`src/rtl/vend_pkg.sv`:
```
// Shared vending types: coin values, coin select and dispenser state.
// Used by the change dispenser and the vend FSM.
package vend_pkg;

  localparam int COIN_Q_VAL = 25;
  localparam int COIN_D_VAL = 10;
  localparam int COIN_N_VAL = 5;

  typedef enum logic [1:0] {
    COIN_NONE,
    COIN_Q,
    COIN_D,
    COIN_N
  } coin_e;

  typedef enum logic [2:0] {
    ST_IDLE,
    ST_SELECT,
    ST_PULSE,
    ST_GAP,
    ST_DONE
  } disp_state_e;

  function automatic logic [2:0] coin_onehot(coin_e c);
    logic [2:0] oh;
    oh = 3'b000;
    unique case (c)
      COIN_Q:  oh = 3'b100;
      COIN_D:  oh = 3'b010;
      COIN_N:  oh = 3'b001;
      default: oh = 3'b000;
    endcase
    return oh;
  endfunction

endpackage

```
`src/rtl/change_dispenser_if.sv`:
```
// Change request handshake and completion report between
// the vend FSM (master) and the change dispenser (slave).
interface change_dispenser_if #(
  parameter int AMT_W = 8
) ();

  logic             req_valid;
  logic [AMT_W-1:0] req_amount;
  logic             req_ready;
  logic             done;
  logic             short;
  logic [AMT_W-1:0] rem_amt;

  modport master (
    output req_valid,
    output req_amount,
    input  req_ready,
    input  done,
    input  short,
    input  rem_amt
  );

  modport slave (
    input  req_valid,
    input  req_amount,
    output req_ready,
    output done,
    output short,
    output rem_amt
  );

endinterface

```
`src/rtl/cycle_timer.sv`:
```
// Loadable down-counter that stops at zero.
// One instance times both the eject pulse and the gap.
module cycle_timer #(
  parameter int W = 3
) (
  input  logic         clk,
  input  logic         reset,
  input  logic         load,
  input  logic [W-1:0] load_val,
  output logic         zero,
  output logic         last
);

  logic [W-1:0] cnt;

  always_ff @(posedge clk or posedge reset) begin
    if (reset) begin
      cnt <= '0;
    end else if (load) begin
      cnt <= load_val;
    end else if (cnt != '0) begin
      cnt <= cnt - 1'b1;
    end
  end

  assign zero = (cnt == '0);
  assign last = (cnt == W'(1));

endmodule

```
`src/rtl/change_dispenser.sv`:
```
// Pays out requested change largest coin first, one
// timed solenoid pulse per coin, then reports the unpaid rest.
module change_dispenser
  import vend_pkg::*;
#(
  parameter int AMT_W     = 8,
  parameter int PULSE_CYC = 4,
  parameter int GAP_CYC   = 4
) (
  input  logic                clk,
  input  logic                reset,
  change_dispenser_if.slave   bus,
  input  logic                empty_q,
  input  logic                empty_d,
  input  logic                empty_n,
  output logic                eject_q,
  output logic                eject_d,
  output logic                eject_n,
  output logic                busy
);

  localparam int TMAX =
    (PULSE_CYC > GAP_CYC) ? PULSE_CYC : GAP_CYC;
  localparam int TW = $clog2(TMAX + 1);

  localparam logic [AMT_W-1:0] VAL_Q = AMT_W'(COIN_Q_VAL);
  localparam logic [AMT_W-1:0] VAL_D = AMT_W'(COIN_D_VAL);
  localparam logic [AMT_W-1:0] VAL_N = AMT_W'(COIN_N_VAL);

  disp_state_e      state;
  disp_state_e      state_n;
  logic [AMT_W-1:0] remaining;
  logic [AMT_W-1:0] rem_amt_r;
  logic [2:0]       eject_r;

  logic             tmr_load;
  logic [TW-1:0]    tmr_val;
  logic             tmr_zero;
  logic             tmr_last;
  logic             tmr_expire;

  logic             can_q;
  logic             can_d;
  logic             can_n;
  coin_e            coin;
  logic [AMT_W-1:0] coin_val;

  cycle_timer #(
    .W (TW)
  ) u_timer (
    .clk      (clk),
    .reset    (reset),
    .load     (tmr_load),
    .load_val (tmr_val),
    .zero     (tmr_zero),
    .last     (tmr_last)
  );

  // zero only matters if a timer was loaded with 0
  assign tmr_expire = tmr_last | tmr_zero;

  assign can_q = !empty_q && (remaining >= VAL_Q);
  assign can_d = !can_q && !empty_d &&
                 (remaining >= VAL_D);
  assign can_n = !can_q && !can_d && !empty_n &&
                 (remaining >= VAL_N);

  always_comb begin
    coin     = COIN_NONE;
    coin_val = '0;
    unique case (1'b1)
      can_q: begin
        coin     = COIN_Q;
        coin_val = VAL_Q;
      end
      can_d: begin
        coin     = COIN_D;
        coin_val = VAL_D;
      end
      can_n: begin
        coin     = COIN_N;
        coin_val = VAL_N;
      end
      default: begin
        coin     = COIN_NONE;
        coin_val = '0;
      end
    endcase
  end

  always_ff @(posedge clk or posedge reset) begin
    if (reset) begin
      state <= ST_IDLE;
    end else begin
      state <= state_n;
    end
  end

  always_comb begin
    state_n  = state;
    tmr_load = 1'b0;
    tmr_val  = '0;
    unique case (state)
      ST_IDLE: begin
        if (bus.req_valid) begin
          state_n = ST_SELECT;
        end
      end
      ST_SELECT: begin
        if (coin != COIN_NONE) begin
          state_n  = ST_PULSE;
          tmr_load = 1'b1;
          tmr_val  = TW'(PULSE_CYC);
        end else begin
          state_n = ST_DONE;
        end
      end
      ST_PULSE: begin
        if (tmr_expire) begin
          state_n  = ST_GAP;
          tmr_load = 1'b1;
          tmr_val  = TW'(GAP_CYC);
        end
      end
      ST_GAP: begin
        if (tmr_expire) begin
          state_n = ST_SELECT;
        end
      end
      ST_DONE: begin
        state_n = ST_IDLE;
      end
      default: begin
        state_n = ST_IDLE;
      end
    endcase
  end

  // eject flops rise with the first PULSE cycle
  always_ff @(posedge clk or posedge reset) begin
    if (reset) begin
      remaining <= '0;
      rem_amt_r <= '0;
      eject_r   <= '0;
    end else begin
      unique case (state)
        ST_IDLE: begin
          if (bus.req_valid) begin
            remaining <= bus.req_amount;
            rem_amt_r <= '0;
          end
        end
        ST_SELECT: begin
          if (coin != COIN_NONE) begin
            remaining <= remaining - coin_val;
            eject_r   <= coin_onehot(coin);
          end else begin
            rem_amt_r <= remaining;
          end
        end
        ST_PULSE: begin
          if (tmr_expire) begin
            eject_r <= '0;
          end
        end
        default: begin
        end
      endcase
    end
  end

  assign eject_q = eject_r[2];
  assign eject_d = eject_r[1];
  assign eject_n = eject_r[0];

  assign busy          = (state != ST_IDLE);
  assign bus.req_ready = (state == ST_IDLE);
  assign bus.done      = (state == ST_DONE);
  assign bus.rem_amt   = rem_amt_r;
  assign bus.short     = (rem_amt_r != '0);

endmodule
```
`src/flat_wrapper.sv`:
```
// flat-port wrapper written by rule: the top's interface ports become plain ports
module change_dispenser_flat import vend_pkg::*;
#(
  parameter int AMT_W     = 8,
  parameter int PULSE_CYC = 4,
  parameter int GAP_CYC   = 4
)
  (clk, reset, empty_q, empty_d, empty_n, eject_q, eject_d, eject_n, busy, bus_req_valid, bus_req_amount, bus_req_ready, bus_done, bus_short, bus_rem_amt);
  change_dispenser_if #(.AMT_W(AMT_W)) bus_i ();
  input  logic clk;
  input  logic reset;
  input  logic empty_q;
  input  logic empty_d;
  input  logic empty_n;
  output logic eject_q;
  output logic eject_d;
  output logic eject_n;
  output logic busy;
  input wire logic [$bits(bus_i.req_valid)-1:0] bus_req_valid;
  input wire logic [$bits(bus_i.req_amount)-1:0] bus_req_amount;
  output wire logic [$bits(bus_i.req_ready)-1:0] bus_req_ready;
  output wire logic [$bits(bus_i.done)-1:0] bus_done;
  output wire logic [$bits(bus_i.short)-1:0] bus_short;
  output wire logic [$bits(bus_i.rem_amt)-1:0] bus_rem_amt;
  assign bus_i.req_valid = bus_req_valid;
  assign bus_i.req_amount = bus_req_amount;
  assign bus_req_ready = bus_i.req_ready;
  assign bus_done = bus_i.done;
  assign bus_short = bus_i.short;
  assign bus_rem_amt = bus_i.rem_amt;
  change_dispenser #(.AMT_W(AMT_W), .PULSE_CYC(PULSE_CYC), .GAP_CYC(GAP_CYC)) u_core (.clk(clk), .reset(reset), .bus(bus_i), .empty_q(empty_q), .empty_d(empty_d), .empty_n(empty_n), .eject_q(eject_q), .eject_d(eject_d), .eject_n(eject_n), .busy(busy));
endmodule
```
`config.mk`:
```
export PLATFORM = asap7
export DESIGN_NAME = change_dispenser_flat
export DESIGN_NICKNAME = d
export VERILOG_FILES = /design/src/rtl/vend_pkg.sv /design/src/rtl/change_dispenser_if.sv /design/src/rtl/cycle_timer.sv /design/src/rtl/change_dispenser.sv /design/src/flat_wrapper.sv
export SDC_FILE = /design/constraint.sdc
export NUM_CORES = 1
export LEC_CHECK = 0
export ABC_AREA = 0
export BUFFER_PORTS_ARGS = -buffer_cell BUFx2_ASAP7_75t_R
export CORE_MARGIN = 1
export CORE_UTILIZATION = 60
export CORNER = TC
export CTS_BUF_LIST = BUFx4_ASAP7_75t_R BUFx8_ASAP7_75t_R
export CTS_CLUSTER_DIAMETER = 8
export DETAILED_ROUTE_END_ITERATION = 10
export PLACE_DENSITY = 0.84
export SYNTH_ARGS = -nofsm -noshare
export SYNTH_HDL_FRONTEND = slang
export SYNTH_SLANG_ARGS = --single-unit
```
`constraint.sdc`:
```
# times in ps, capacitances in fF
create_clock -name clk -period 1161 [get_ports clk]
set_input_delay 0 -clock clk [delete_from_list [all_inputs] [get_ports clk]]
set_output_delay 0 -clock clk [all_outputs]
set_load 1 [all_outputs]
```
# Word-level counts from Yosys, hierarchy flattened
# Cells that the tools add are included.
# W data, S select, Z words.
[totals]
register_bits = 25
inputBits = 14
wordCells = 73
[op_classes]
add_sub_neg = 2
order_cmp = 3
eq_ne = 13
mux = 25
bitwise = 1
reduce_logical = 24
[ops]
columns = ["operator", "n"]
rows = [
  ["$mux W8", 4],
  ["$pmux W8 S2", 2],
  ["$mux W3", 10],
  ["$pmux W5 S3", 1],
  ["$pmux W3 S2", 2],
  ["$pmux W3 S4", 1],
  ["$reduce_and A3 Y1", 4],
  ["$pmux W3 S3", 1],
  ["$ge A8 B3 Y1 const B", 1],
  ["$ge A8 B4 Y1 const B", 1],
  ["$ge A8 B5 Y1 const B", 1],
  ["$reduce_bool A2 Y1", 4],
  ["$reduce_bool A8 Y1", 1],
  ["$sub A8 B5 Y8", 1],
  ["$eq A3 B1 Y1 const B", 2],
  ["$eq A3 B2 Y1 const B", 2],
  ["$logic_and A1 B1 Y1", 6],
  ["$logic_not A3 Y1", 2],
  ["$ne A2 B1 Y1 const B", 3],
  ["$pmux W2 S3", 1],
  ["$reduce_bool A3 Y1", 2],
  ["$logic_not A1 Y1", 5],
  ["$eq A2 B2 Y1 const B", 2],
  ["$ne A2 B2 Y1 const B", 2],
  ["other kinds (6)", 7],
]

# Depth between registers and ports, before layout
# Gate-level depths: netlist (run 1).
[logic_depth]
word_depth = 14
depth_mapped = 12
depth_no_buf = 10

# Cells and area by module
# Synthesis (run 1) repeated with hierarchy kept, for this count alone.
[unflattened]
cells_unflattened = 214
area_unflattened_um2 = 29.277
[modules_own_cells]
columns = ["module", "instances", "cells_per_inst", "area_per_inst_um2", "seq_area_each_um2"]
rows = [
  ["change_dispenser", 1, 197, 26.827, 8.340],
  ["cycle_timer", 1, 17, 2.449, 1.137],
]

# Worst setup path after synthesis (run 1)
# Ideal clock, no wire load.
[synth_path]
path_type = "reg2reg"
startpoint = "register u_core.remaining[5]"
endpoint = "register u_core.remaining[4]"
setup_ps = 20.8
arrival_time_ps = 378.5
t_required_ps = 1140.2
path_slack_ps = 761.8
stages_incl_launch_ff = 11
path_cell_list = "DFFASRHQNx1 > AND4x1 > AOI21x1 > OAI21x1 > AND2x2 > FAx1 > OR4x1 > AND4x1 > OA211x2 > OAI22x1 > AO22x1"
[synth_between]
elab_chain_len = 13
word_cells_on_any_way = 19
cone_classes = "1 x add/sub; 3 x order compare; 1 x eq/ne; 4 x mux; 10 x reduce/logical"
[synth_rtl]
columns = ["item", "line", "text"]
rows = [
  ["start: declaration", "change_dispenser.sv:32", "logic [AMT_W-1:0] remaining;"],
  ["start signal: assignment", "change_dispenser.sv:149", "remaining <= bus.req_amount;"],
  ["start signal: assignment", "change_dispenser.sv:155", "remaining <= remaining - coin_val;"],
  ["$ge A8 B5 Y1", "change_dispenser.sv:62", "assign can_q = !empty_q && (remaining >= VAL_Q);"],
  ["$logic_and A1 B1 Y1", "change_dispenser.sv:62", ""],
  ["$logic_not A1 Y1", "change_dispenser.sv:63, change_dispenser.sv:65", ""],
  ["$logic_and A1 B1 Y1 (2 in a row)", "change_dispenser.sv:63", "assign can_d = !can_q && !empty_d &&"],
  ["$logic_not A1 Y1", "change_dispenser.sv:65", "assign can_n = !can_q && !can_d && !empty_n &&"],
  ["$logic_and A1 B1 Y1 (3 in a row)", "change_dispenser.sv:65", ""],
  ["$pmux W5 S3 / $pmux W2 S3 (equally long branches)", "change_dispenser.sv:71", "unique case (1'b1)"],
  ["$sub A8 B5 Y8 / $reduce_bool A2 Y1 (equally long branches)", "change_dispenser.sv:155, change_dispenser.sv:154", ""],
  ["$mux W8 / $ne A2 B1 Y1 (equally long branches)", "--", ""],
  ["$pmux W8 S2 / $reduce_and A3 Y1 (equally long branches)", "--", ""],
]
# Parallel ways exist; a longest one is shown, timed or not. The select of a mux whose other input is x is not followed.
# A chain may end at the register's enable or synchronous reset.

# Worst setup path in the final report (run 1)
[layout_path]
startpoint = "register u_core.remaining[3]"
endpoint = "register u_core.remaining[4]"
# Same word-level chain as after synthesis.

==> flow_metrics.tcl, run 1 <==
set metrics [dict create \
    grt.m2_usage 0.199 \
    hpwl_um 390 \
    finalClockSkew_ps 3.06 \
    ys_async_sr_fraction 1.00 \
    fmax_ghz 2.32 \
    synth_top_area_cell "DFFASRHQNx1" \
    synthCells 190 \
    cts_sinks 25 \
    yosysMostFrequentCell "INVx1" \
    grt_pass1_vias 1822 \
    yosys_warnings 1 \
    drv_cap 0 \
    grt_pass1_wl_um 844 \
    placedCellCount 284 \
    io_pins 29 \
    grt_overflow_total 0 \
    syn-mean-instance-area_sq_um 0.136 \
    synthTopCellsByArea "DFFASRHQNx1, AO21x1, OAI22x1" \
    final-seq-area_sq_um 9.48 \
    p_seq_frac 0.309 \
    p_leak_uw 0.0199 \
    route.m3.wl_um 258 \
    path_class "flip-flop to flip-flop" \
    final.min_clock_period_ps 432 \
    dieArea_sq_um 73.5 \
    num_rows 24 \
    final-hold-violation-count 0 \
    gp_congestion 0.510 \
    synth_area_sq_um 25.9 \
    firstDrtPassIters 4 \
    fin_cells 301 \
    tritoncts "done" \
    yosysSeqAreaShare 0.366 \
    globalRoutem3Util 0.175 \
    nFillCells 233 \
    ant_nets 0 \
    grt_max_degree 26 \
    initial_core_util 0.612 \
    synth-seq-cells 25 \
    vias 2011 \
    tightest_slew_ps 220 \
    cp-end-kind "flip-flop" \
    grt_use_total 0.0871 \
    combPwrFrac 0.617 \
    cts_buffer_depth 2 \
    hold_path.class "input port to flip-flop" \
    fin_crit_sh 0.372 \
    p_switching_uw 85.3 \
    ir_drop_v 0.00132 \
    port_buffers 28 \
    clk_latency_ps 54 \
    die_h_um 8.57 \
    slew_headroom 0.312 \
    die_w_um 8.57 \
    final_max_slew_viol_count 0 \
    p_per_area_nw_per_um2 5900 \
    path_cells "OR3x1 > OA22x2 > OAI21x1 > AND2x2 > FAx1 > OR4x1 > AND4x1 > OA211x2 > OAI22x1 > AO22x1" \
    routed_wl_um 512 \
    slowest_stage "DFFASRHQNx1" \
    path_max_fanout 10 \
    arrival_ps 471 \
    postCtsSetupRepairBufs 0 \
    synth_flop_cell "DFFASRHQNx1" \
    wl_m2_um 188 \
    grt_busiest_layer "M2" \
    setup_tns_ps 0 \
    fin_nets 269 \
    rsz0062_at_grt "no" \
    synth_common_cells "INVx1, DFFASRHQNx1, AO21x1" \
    drtIter0Drc 44 \
    drive_gt1_frac 0.312 \
    wl_m4_um 48 \
    cts-root-buf "BUFx4" \
    drcViolationCount 0 \
    cts_max_level 1 \
    area_growth_pct 20.2 \
    wl_per_cell_um 1.70 \
    max_stage_delay_ps 100 \
    critPathRequiredTime_ps 1200 \
    power_frac_clock 0.074 \
    p_int_uw 98.7 \
    num_antenna_cells 0 \
    clk_pin_slew_ps 26 \
    cts_inserted_buffers 3 \
    outcome "complete, no violations" \
    use_m4 0.0225 \
    cts_resized 0 \
    viasPerCell 6.68 \
    setup_viol 0 \
    yosysTopAreaCellShare 0.366 \
    ys_types 35 \
    core_sq_um 42.3 \
    sw_frac_of_total 0.464 \
    startpoint_type "flip-flop" \
    multi_input_area_sq_um 14.4 \
]
-- area by class of cell --
cell class / count / share of cell area
multi-input cells: 128 / 0.464
flip-flops and latches: 25 / 0.304
repair buffers: 41 / 0.0959
well taps: 48 / 0.0449
inverters: 30 / 0.0435
tie cells: 25 / 0.0351
clock buffers: 4 / 0.0131
-- critical path: cells and delay by family (launching register included) --
family / cells / cell delay (ps)
adders and majority gates: 1 / 35
and+or+nand+nor: 4 / 141
DFF: 1 / 100
AOI/OAI and AO/OA: 5 / 138
-- stage by stage --
stage          total power (uW)  area (sq um)   util  setup WS (ps)  hold WS [ps]
6_report                    184          31.2  0.736            729          1.02
5_1_grt                     191          31.2  0.736            718         0.558
2_1_floorplan               154          27.0      -            762          21.6
3_3_place_gp                169          29.8  0.704            739          40.5
3_5_place_dp                170          29.8  0.704            731          41.4
4_1_cts                     184          31.2  0.736            730          1.35
-- flip-flops by register name, indices dropped and copies added, names as in the netlist --
register	flops
u_core.bus.rem_amt	8
u_core.eject_r	3
u_core.state	3
u_core.u_timer.cnt	3
u_core.remaining	8
-- cells in the final DEF, fill, tap and decap left out, types with 2 or more instances in the layout --
cell type / instances
AO22x1: 4
OAI22x1: 10
NOR2x1: 4
TIEHIx1: 25
OAI21x1: 7
NAND2x1: 8
DFFASRHQNx1: 25
INVx1: 29
AND2x2: 8
AO21x1: 17
OR2x2: 5
AND4x1: 5
OR4x1: 5
AOI21x1: 3
OR3x1: 10
AO31x2: 4
BUFx4: 4
OA22x2: 2
BUFx2: 41
AOI211x1: 3
OA21x2: 4
NOR3x1: 2
AND3x1: 13
AO211x2: 2
OA211x2: 4
-- kinds of logic (layout without fill, tap and decap cells) --
logic type / count (synthesis) / after routing / share of synthesized area
AND/OR/NAND/NOR: 65 / 65 / 0.240
AO/OA/AOI/OAI: 61 / 61 / 0.304
buffers and inverters: 36 / 75 / 0.0754
flip-flops: 25 / 25 / 0.366
adder cells (fa/ha/maj): 1 / 1 / 0.00787
other: 1 / 25 / 0.00169
XOR/XNOR: 1 / 1 / 0.00619
-- power by group through the flow --
stage	Combinational (uW)	Clock, uW	Sequential [uW]
2_1_floorplan	103	0	51.0
3_3_place_gp	112	0	57.2
3_5_place_dp	112	0	57.4
4_1_cts	113	13.9	56.6
5_1_grt	119	14.5	57.9
6_report	114	13.6	56.8
-- what timing repair did --
| item | CTS | global route |
|---|---|---|
| hold endpoints to repair | 34 | 0 |
| setup endpoints to repair | 0 | 0 |
| hold buffers | 13 | 0 |
-- layer usage --
layer	vias up	part of all wire
M1	773	-
M2	1095	0.37
M3	127	0.50
M4	16	0.094
M5	0	0.033
M6	0	0
M7	-	0
-- worst paths after layout --
| check | from | to | slack (ps) | depth (start not counted) |
|---|---|---|---|---|
| max | u_core.remaining[3] | u_core.remaining[4] | 729 | 10 |
| min | bus_req_amount[2] | u_core.remaining[2] | 1 | 4 |
| max reg2reg | u_core.remaining[3] | u_core.remaining[4] | 729 | 10 |
| min reg2reg | u_core.eject_r[0] | u_core.eject_r[0] | 56 | 1 |
| max in group asynchronous | reset | u_core.remaining[4] | 1109 | 3 |
| min in group asynchronous | reset | u_core.eject_r[1] | 14 | 3 |
Note: power is estimated with default switching activity, not from simulation.
==> inputs of run 2 (changes only) <==
- CORE_UTILIZATION: 60 -> 53
- PLACE_DENSITY: 0.84 -> 0.79
- clock period: 1161 -> 390 ps (I/O delays scaled with it)
==> flow_metrics.tcl, run 2 (synthesis gave the netlist of run 1 again) <==
set metrics [dict create \
    fmax_ghz 2.64 \
    die_h_um 8.99 \
    routed_wl_um 533 \
    finalClockSkew_ps 3.15 \
    p_switching_uw 262 \
    ant_nets 0 \
    gp_congestion 0.522 \
    cts_sinks 25 \
    clk_latency_ps 54 \
    grt_pass1_vias 1883 \
    cts_buffer_depth 2 \
    drive_gt1_frac 0.363 \
    final-hold-violation-count 0 \
    path_cells "AND3x1 > OA22x2 > OAI21x1 > AND2x2 > FAx1 > OR2x2 > AND4x1 > OA211x2 > AO21x1 > AO22x1" \
    num_rows 25 \
    grt_use_total 0.0852 \
    viasPerCell 6.57 \
    grt_overflow_total 0 \
    worstHoldStart "bus_req_amount[0]" \
    sw_frac_of_total 0.448 \
    p_per_area_nw_per_um2 17800 \
    p_int_uw 322 \
    slew_headroom 0.312 \
    arrival_ps 417 \
    setup_viol 0 \
    r2r-start "u_core.remaining[1]" \
    die_w_um 8.99 \
    path_max_fanout 5 \
    core_sq_um 47.0 \
    hold_path.class "input port to flip-flop" \
    fin_crit_sh 0.973 \
    utilization 0.697 \
    outcome "complete, no violations" \
    setup_ws_ps 10.6 \
    initial_core_util 0.551 \
    cp-end-kind "flip-flop" \
    crit_path_start "u_core.remaining[1]" \
    num_antenna_cells 0 \
    layout_commonest_cell "BUFx2" \
    ir_drop_v 0.00401 \
    max_stage_delay_ps 79 \
    hpwl_um 422 \
    port_buffers 28 \
    drcViolationCount 0 \
    drv_cap 0 \
    cts_inserted_buffers 3 \
    final.min_clock_period_ps 379 \
    nFillCells 239 \
    final_cell_mix "BUFx2, INVx1, DFFASRHQNx1, TIEHIx1, BUFx3" \
    pre_cts_slack_ps 9.72 \
    slowest_stage "DFFASRHQNx1" \
    tritoncts "done" \
    cts-root-buf "BUFx4" \
    grt_pass1_wl_um 874 \
    p_leak_uw 0.0220 \
    rsz0062_at_grt "no" \
    cts_resized 0 \
    critPathRequiredTime_ps 428 \
    io_pins 29 \
    vias 2102 \
    firstDrtPassIters 4 \
    final_max_slew_viol_count 0 \
    wl_per_cell_um 1.67 \
    grt_max_degree 26 \
    cts_max_level 1 \
    fin_nets 286 \
    clk_pin_slew_ps 26 \
    p_seq_frac 0.263 \
    startpoint_type "flip-flop" \
    combPwrFrac 0.667 \
    tightest_slew_ps 220 \
    path_class "flip-flop to flip-flop" \
    dieArea_sq_um 80.9 \
    power_frac_clock 0.070 \
    area_growth_pct 26.4 \
    drtIter0Drc 25 \
]
[run 2: repair_timing]
item / in CTS / in global routing
setup buffers: 0 / 1
hold buffers: 12 / 0
endpoints found under the hold margin: 34 / 0
endpoints found under the setup margin: 0 / 1
[run 2: area by class of cell]
class	instances	area (sq um)	share of cell area
Clock buffer	4	0.408	0.0125
Tap cell	50	1.46	0.0445
Inverter	30	1.36	0.0414
Sequential cell	25	9.48	0.289
Tie cell	25	1.09	0.0334
Multi-Input combinational cell	128	14.5	0.442
Timing Repair Buffer	58	4.49	0.137
[run 2: metal layers]
| layer | share of wire | track usage | wire length [um] | vias to the layer above |
|---|---|---|---|---|
| M1 | - | - | - | 807 |
| M2 | 0.36 | 0.194 | 194 | 1151 |
| M3 | 0.51 | 0.180 | 273 | 130 |
| M4 | 0.096 | 0.0199 | 51 | 14 |
| M5 | 0.024 | 0.0181 | 13 | 0 |
| M6 | 0 | 0 | 0 | 0 |
| M7 | 0 | 0 | 0 | - |
[run 2: power by group through the flow]
| stage | Combinational, uW | Clock, uW | Sequential (uW) |
|---|---|---|---|
| 2_1_floorplan | 307 | 0 | 152 |
| 3_3_place_gp | 382 | 0 | 155 |
| 3_5_place_dp | 384 | 0 | 155 |
| 4_1_cts | 387 | 41.1 | 153 |
| 5_1_grt | 408 | 42.5 | 156 |
| 6_report | 390 | 40.9 | 154 |
[run 2: metrics by stage]
step	TNS (ps)	instances	area [sq um]	hold WS, ps	power, uW
final	0	320	32.8	0.288	584
after global routing	0	320	32.8	0.633	606
after detailed placement	0	303	31.4	40.0	540
after floorplan	-3.58	214	27.0	21.6	459
after CTS	0	319	32.7	0.286	581
after global placement	0	303	31.4	39.7	536
[run 2: worst max-delay path: cells and delay by family (launching register included)]
| family | cells | cell delay [ps] |
|---|---|---|
| fa+ha+maj | 1 | 47 |
| flops | 1 | 79 |
| compound gates | 5 | 115 |
| simple gates | 4 | 122 |
[run 2: worst paths after layout]
path	to	slack (ps)	cells past startpoint
max in group asynchronous	u_core.remaining[2]	339	3
worst min-delay path	u_core.remaining[0]	0.3	4
min in group asynchronous	u_core.state[0]	14	3
worst min register to register	u_core.eject_r[0]	57	1
worst max-delay path	u_core.remaining[4]	11	10
worst max register to register	u_core.remaining[4]	11	10
==> inputs of run 3 (changes only) <==
- CORE_UTILIZATION: 53 -> 60
- GPL_TIMING_DRIVEN: default -> 0
- PLACE_DENSITY: 0.79 -> 0.84
- clock period: 390 -> 490 ps (I/O delays scaled with it)
==> flow_metrics.tcl, run 3 (synthesis gave the netlist of run 1 again) <==
set metrics [dict create \
    setup_tns_ps 0 \
    slowest_stage "DFFASRHQNx1" \
    grt_max_degree 26 \
    layout_commonest_cell "BUFx2" \
    path_cells "AND4x1 > AOI21x1 > OAI21x1 > AND2x2 > FAx1 > OR4x1 > AND4x1 > OA211x2 > OAI22x1 > AO22x1" \
    r2r_cells 10 \
    hold-path-cell-count 4 \
    clk_pin_slew_ps 28 \
    num_antenna_cells 0 \
    firstDrtPassIters 2 \
    holdWs_ps 0.593 \
    setup_ws_ps 57.0 \
    p_per_area_nw_per_um2 13900 \
    ir_drop_v 0.00315 \
    gp_congestion 0.497 \
    max_stage_delay_ps 83 \
    critPathRequiredTime_ps 530 \
    placedCellCount 290 \
    vias 2023 \
    cp-end-kind "flip-flop" \
    setup_viol 0 \
    hpwl_um 380 \
    initial_core_util 0.612 \
    final_cell_mix "BUFx2, INVx1, DFFASRHQNx1, TIEHIx1, AO21x1" \
    finalClockSkew_ps 4.30 \
    r2r-start "u_core.remaining[5]" \
    fmax_ghz 2.31 \
    die_w_um 8.57 \
    wl_per_cell_um 1.60 \
    drive_gt1_frac 0.331 \
    outcome "complete, no violations" \
    area_growth_pct 22.7 \
    final.min_clock_period_ps 433 \
    p_leak_uw 0.0207 \
    fin_cells 308 \
    num_rows 24 \
    rsz0062_at_grt "no" \
    cts_resized 0 \
    fin_crit_sh 0.884 \
    path_max_fanout 7 \
    drtIter0Drc 53 \
    final_max_slew_viol_count 0 \
    grt_use_total 0.0865 \
    r2r_end "u_core.remaining[4]" \
    drv_cap 0 \
    drcViolationCount 0 \
    cts_buffer_depth 2 \
    dieArea_sq_um 73.5 \
    startpoint_type "flip-flop" \
    crit_path_frequent_cell "AND4x1" \
    final-hold-violation-count 0 \
    cts_max_level 1 \
    tritoncts "done" \
    die_h_um 8.57 \
    min_to "u_core.eject_r[2]" \
    grt_pass1_wl_um 839 \
    hold_path.class "input port to flip-flop" \
    fin_nets 276 \
    cp.buffers_inverters 0 \
    pre_cts_slack_ps 58.1 \
    core_sq_um 42.3 \
    viasPerCell 6.57 \
    tightest_slew_ps 211 \
    arrival_ps 473 \
    slew_headroom 0.340 \
    clk_latency_ps 55 \
    io_pins 29 \
    grt_pass1_vias 1868 \
    cts_sinks 25 \
    port_buffers 28 \
    critPathTopFamily "simple AND/OR/NAND/NOR gates" \
    ant_nets 0 \
    rrSetupSlack_ps 57 \
    worstHoldStart "empty_q" \
    path_class "flip-flop to flip-flop" \
    routed_wl_um 492 \
    grt_overflow_total 0 \
    utilization 0.751 \
    cts-root-buf "BUFx4" \
    cts_inserted_buffers 3 \
]
run 3: cell types whose count changed in the layout (fill, tap and decap cells not counted):
cell,before,now
AND3x1,12,13
AND3x2,2,1
AND4x1,4,5
AND4x2,1,0
BUFx2,40,45
BUFx3,18,1
BUFx4,4,3
BUFx6f,0,2
INVx2,0,1
run 3: worst register-to-register path, stage delays in order (launching register included):
cell	delay, ps
DFFASRHQNx1	83
AND4x1	60
AOI21x1	41
OAI21x1	29
AND2x2	28
FAx1	37
OR4x1	48
AND4x1	18
OA211x2	33
OAI22x1	15
AO22x1	27
run 3: worst max path at each step:
| stage | startpoint | end | slack [ps] | cells past startpoint |
|---|---|---|---|---|
| floorplan | u_core.remaining[5] | u_core.remaining[4] | 91 | 10 |
| global placement | u_core.remaining[5] | u_core.remaining[4] | 63 | 10 |
| detailed placement | u_core.remaining[5] | u_core.remaining[4] | 58 | 10 |
| CTS | u_core.remaining[5] | u_core.remaining[4] | 57 | 10 |
| global route | u_core.remaining[5] | u_core.remaining[4] | 41 | 10 |
| finish | u_core.remaining[5] | u_core.remaining[4] | 57 | 10 |
run 3: final cells by class:
type                    instances  area, sq um
repair buffers                 42         3.06
plain buffers                   6        0.598
inverters                      30         1.36
flip-flops and latches         25         9.48
clock buffers                   3        0.306
fillers                       228         10.5
tie cells                      25         1.09
well taps                      48         1.40
multi-input cells             128         14.4
clock inverters                 1       0.0583
run 3: timing repair:
action | 4_1_cts | 5_1_grt
endpoints found under the setup margin | 0 | 0
endpoints found under the hold margin | 34 | 0
hold buffers | 14 | 0
setup buffers | 0 | 0
run 3: metrics by stage:
| stage | power [uW] | area (sq um) |
|---|---|---|
| CTS | 443 | 31.8 |
| global placement | 409 | 30.4 |
| global route | 461 | 31.8 |
| finish | 443 | 31.8 |
| detailed placement | 412 | 30.4 |
| floorplan | 364 | 27.0 |
run 3: per-layer routing:
metal,global-route usage,vias up,routed length (um)
M1,-,787,-
M6,0,0,0
M5,0.0356,2,20
M3,0.179,123,249
M2,0.190,1095,180
M7,0,-,0
M4,0.0148,16,41
run 3: power by group:
| part | leakage (uW) | switching, uW | internal (uW) |
|---|---|---|---|
| combinational | 0.0163 | 153 | 136 |
| clock | 0.000409 | 18.6 | 11.7 |
| sequential | 0.00403 | 31.8 | 92.2 |
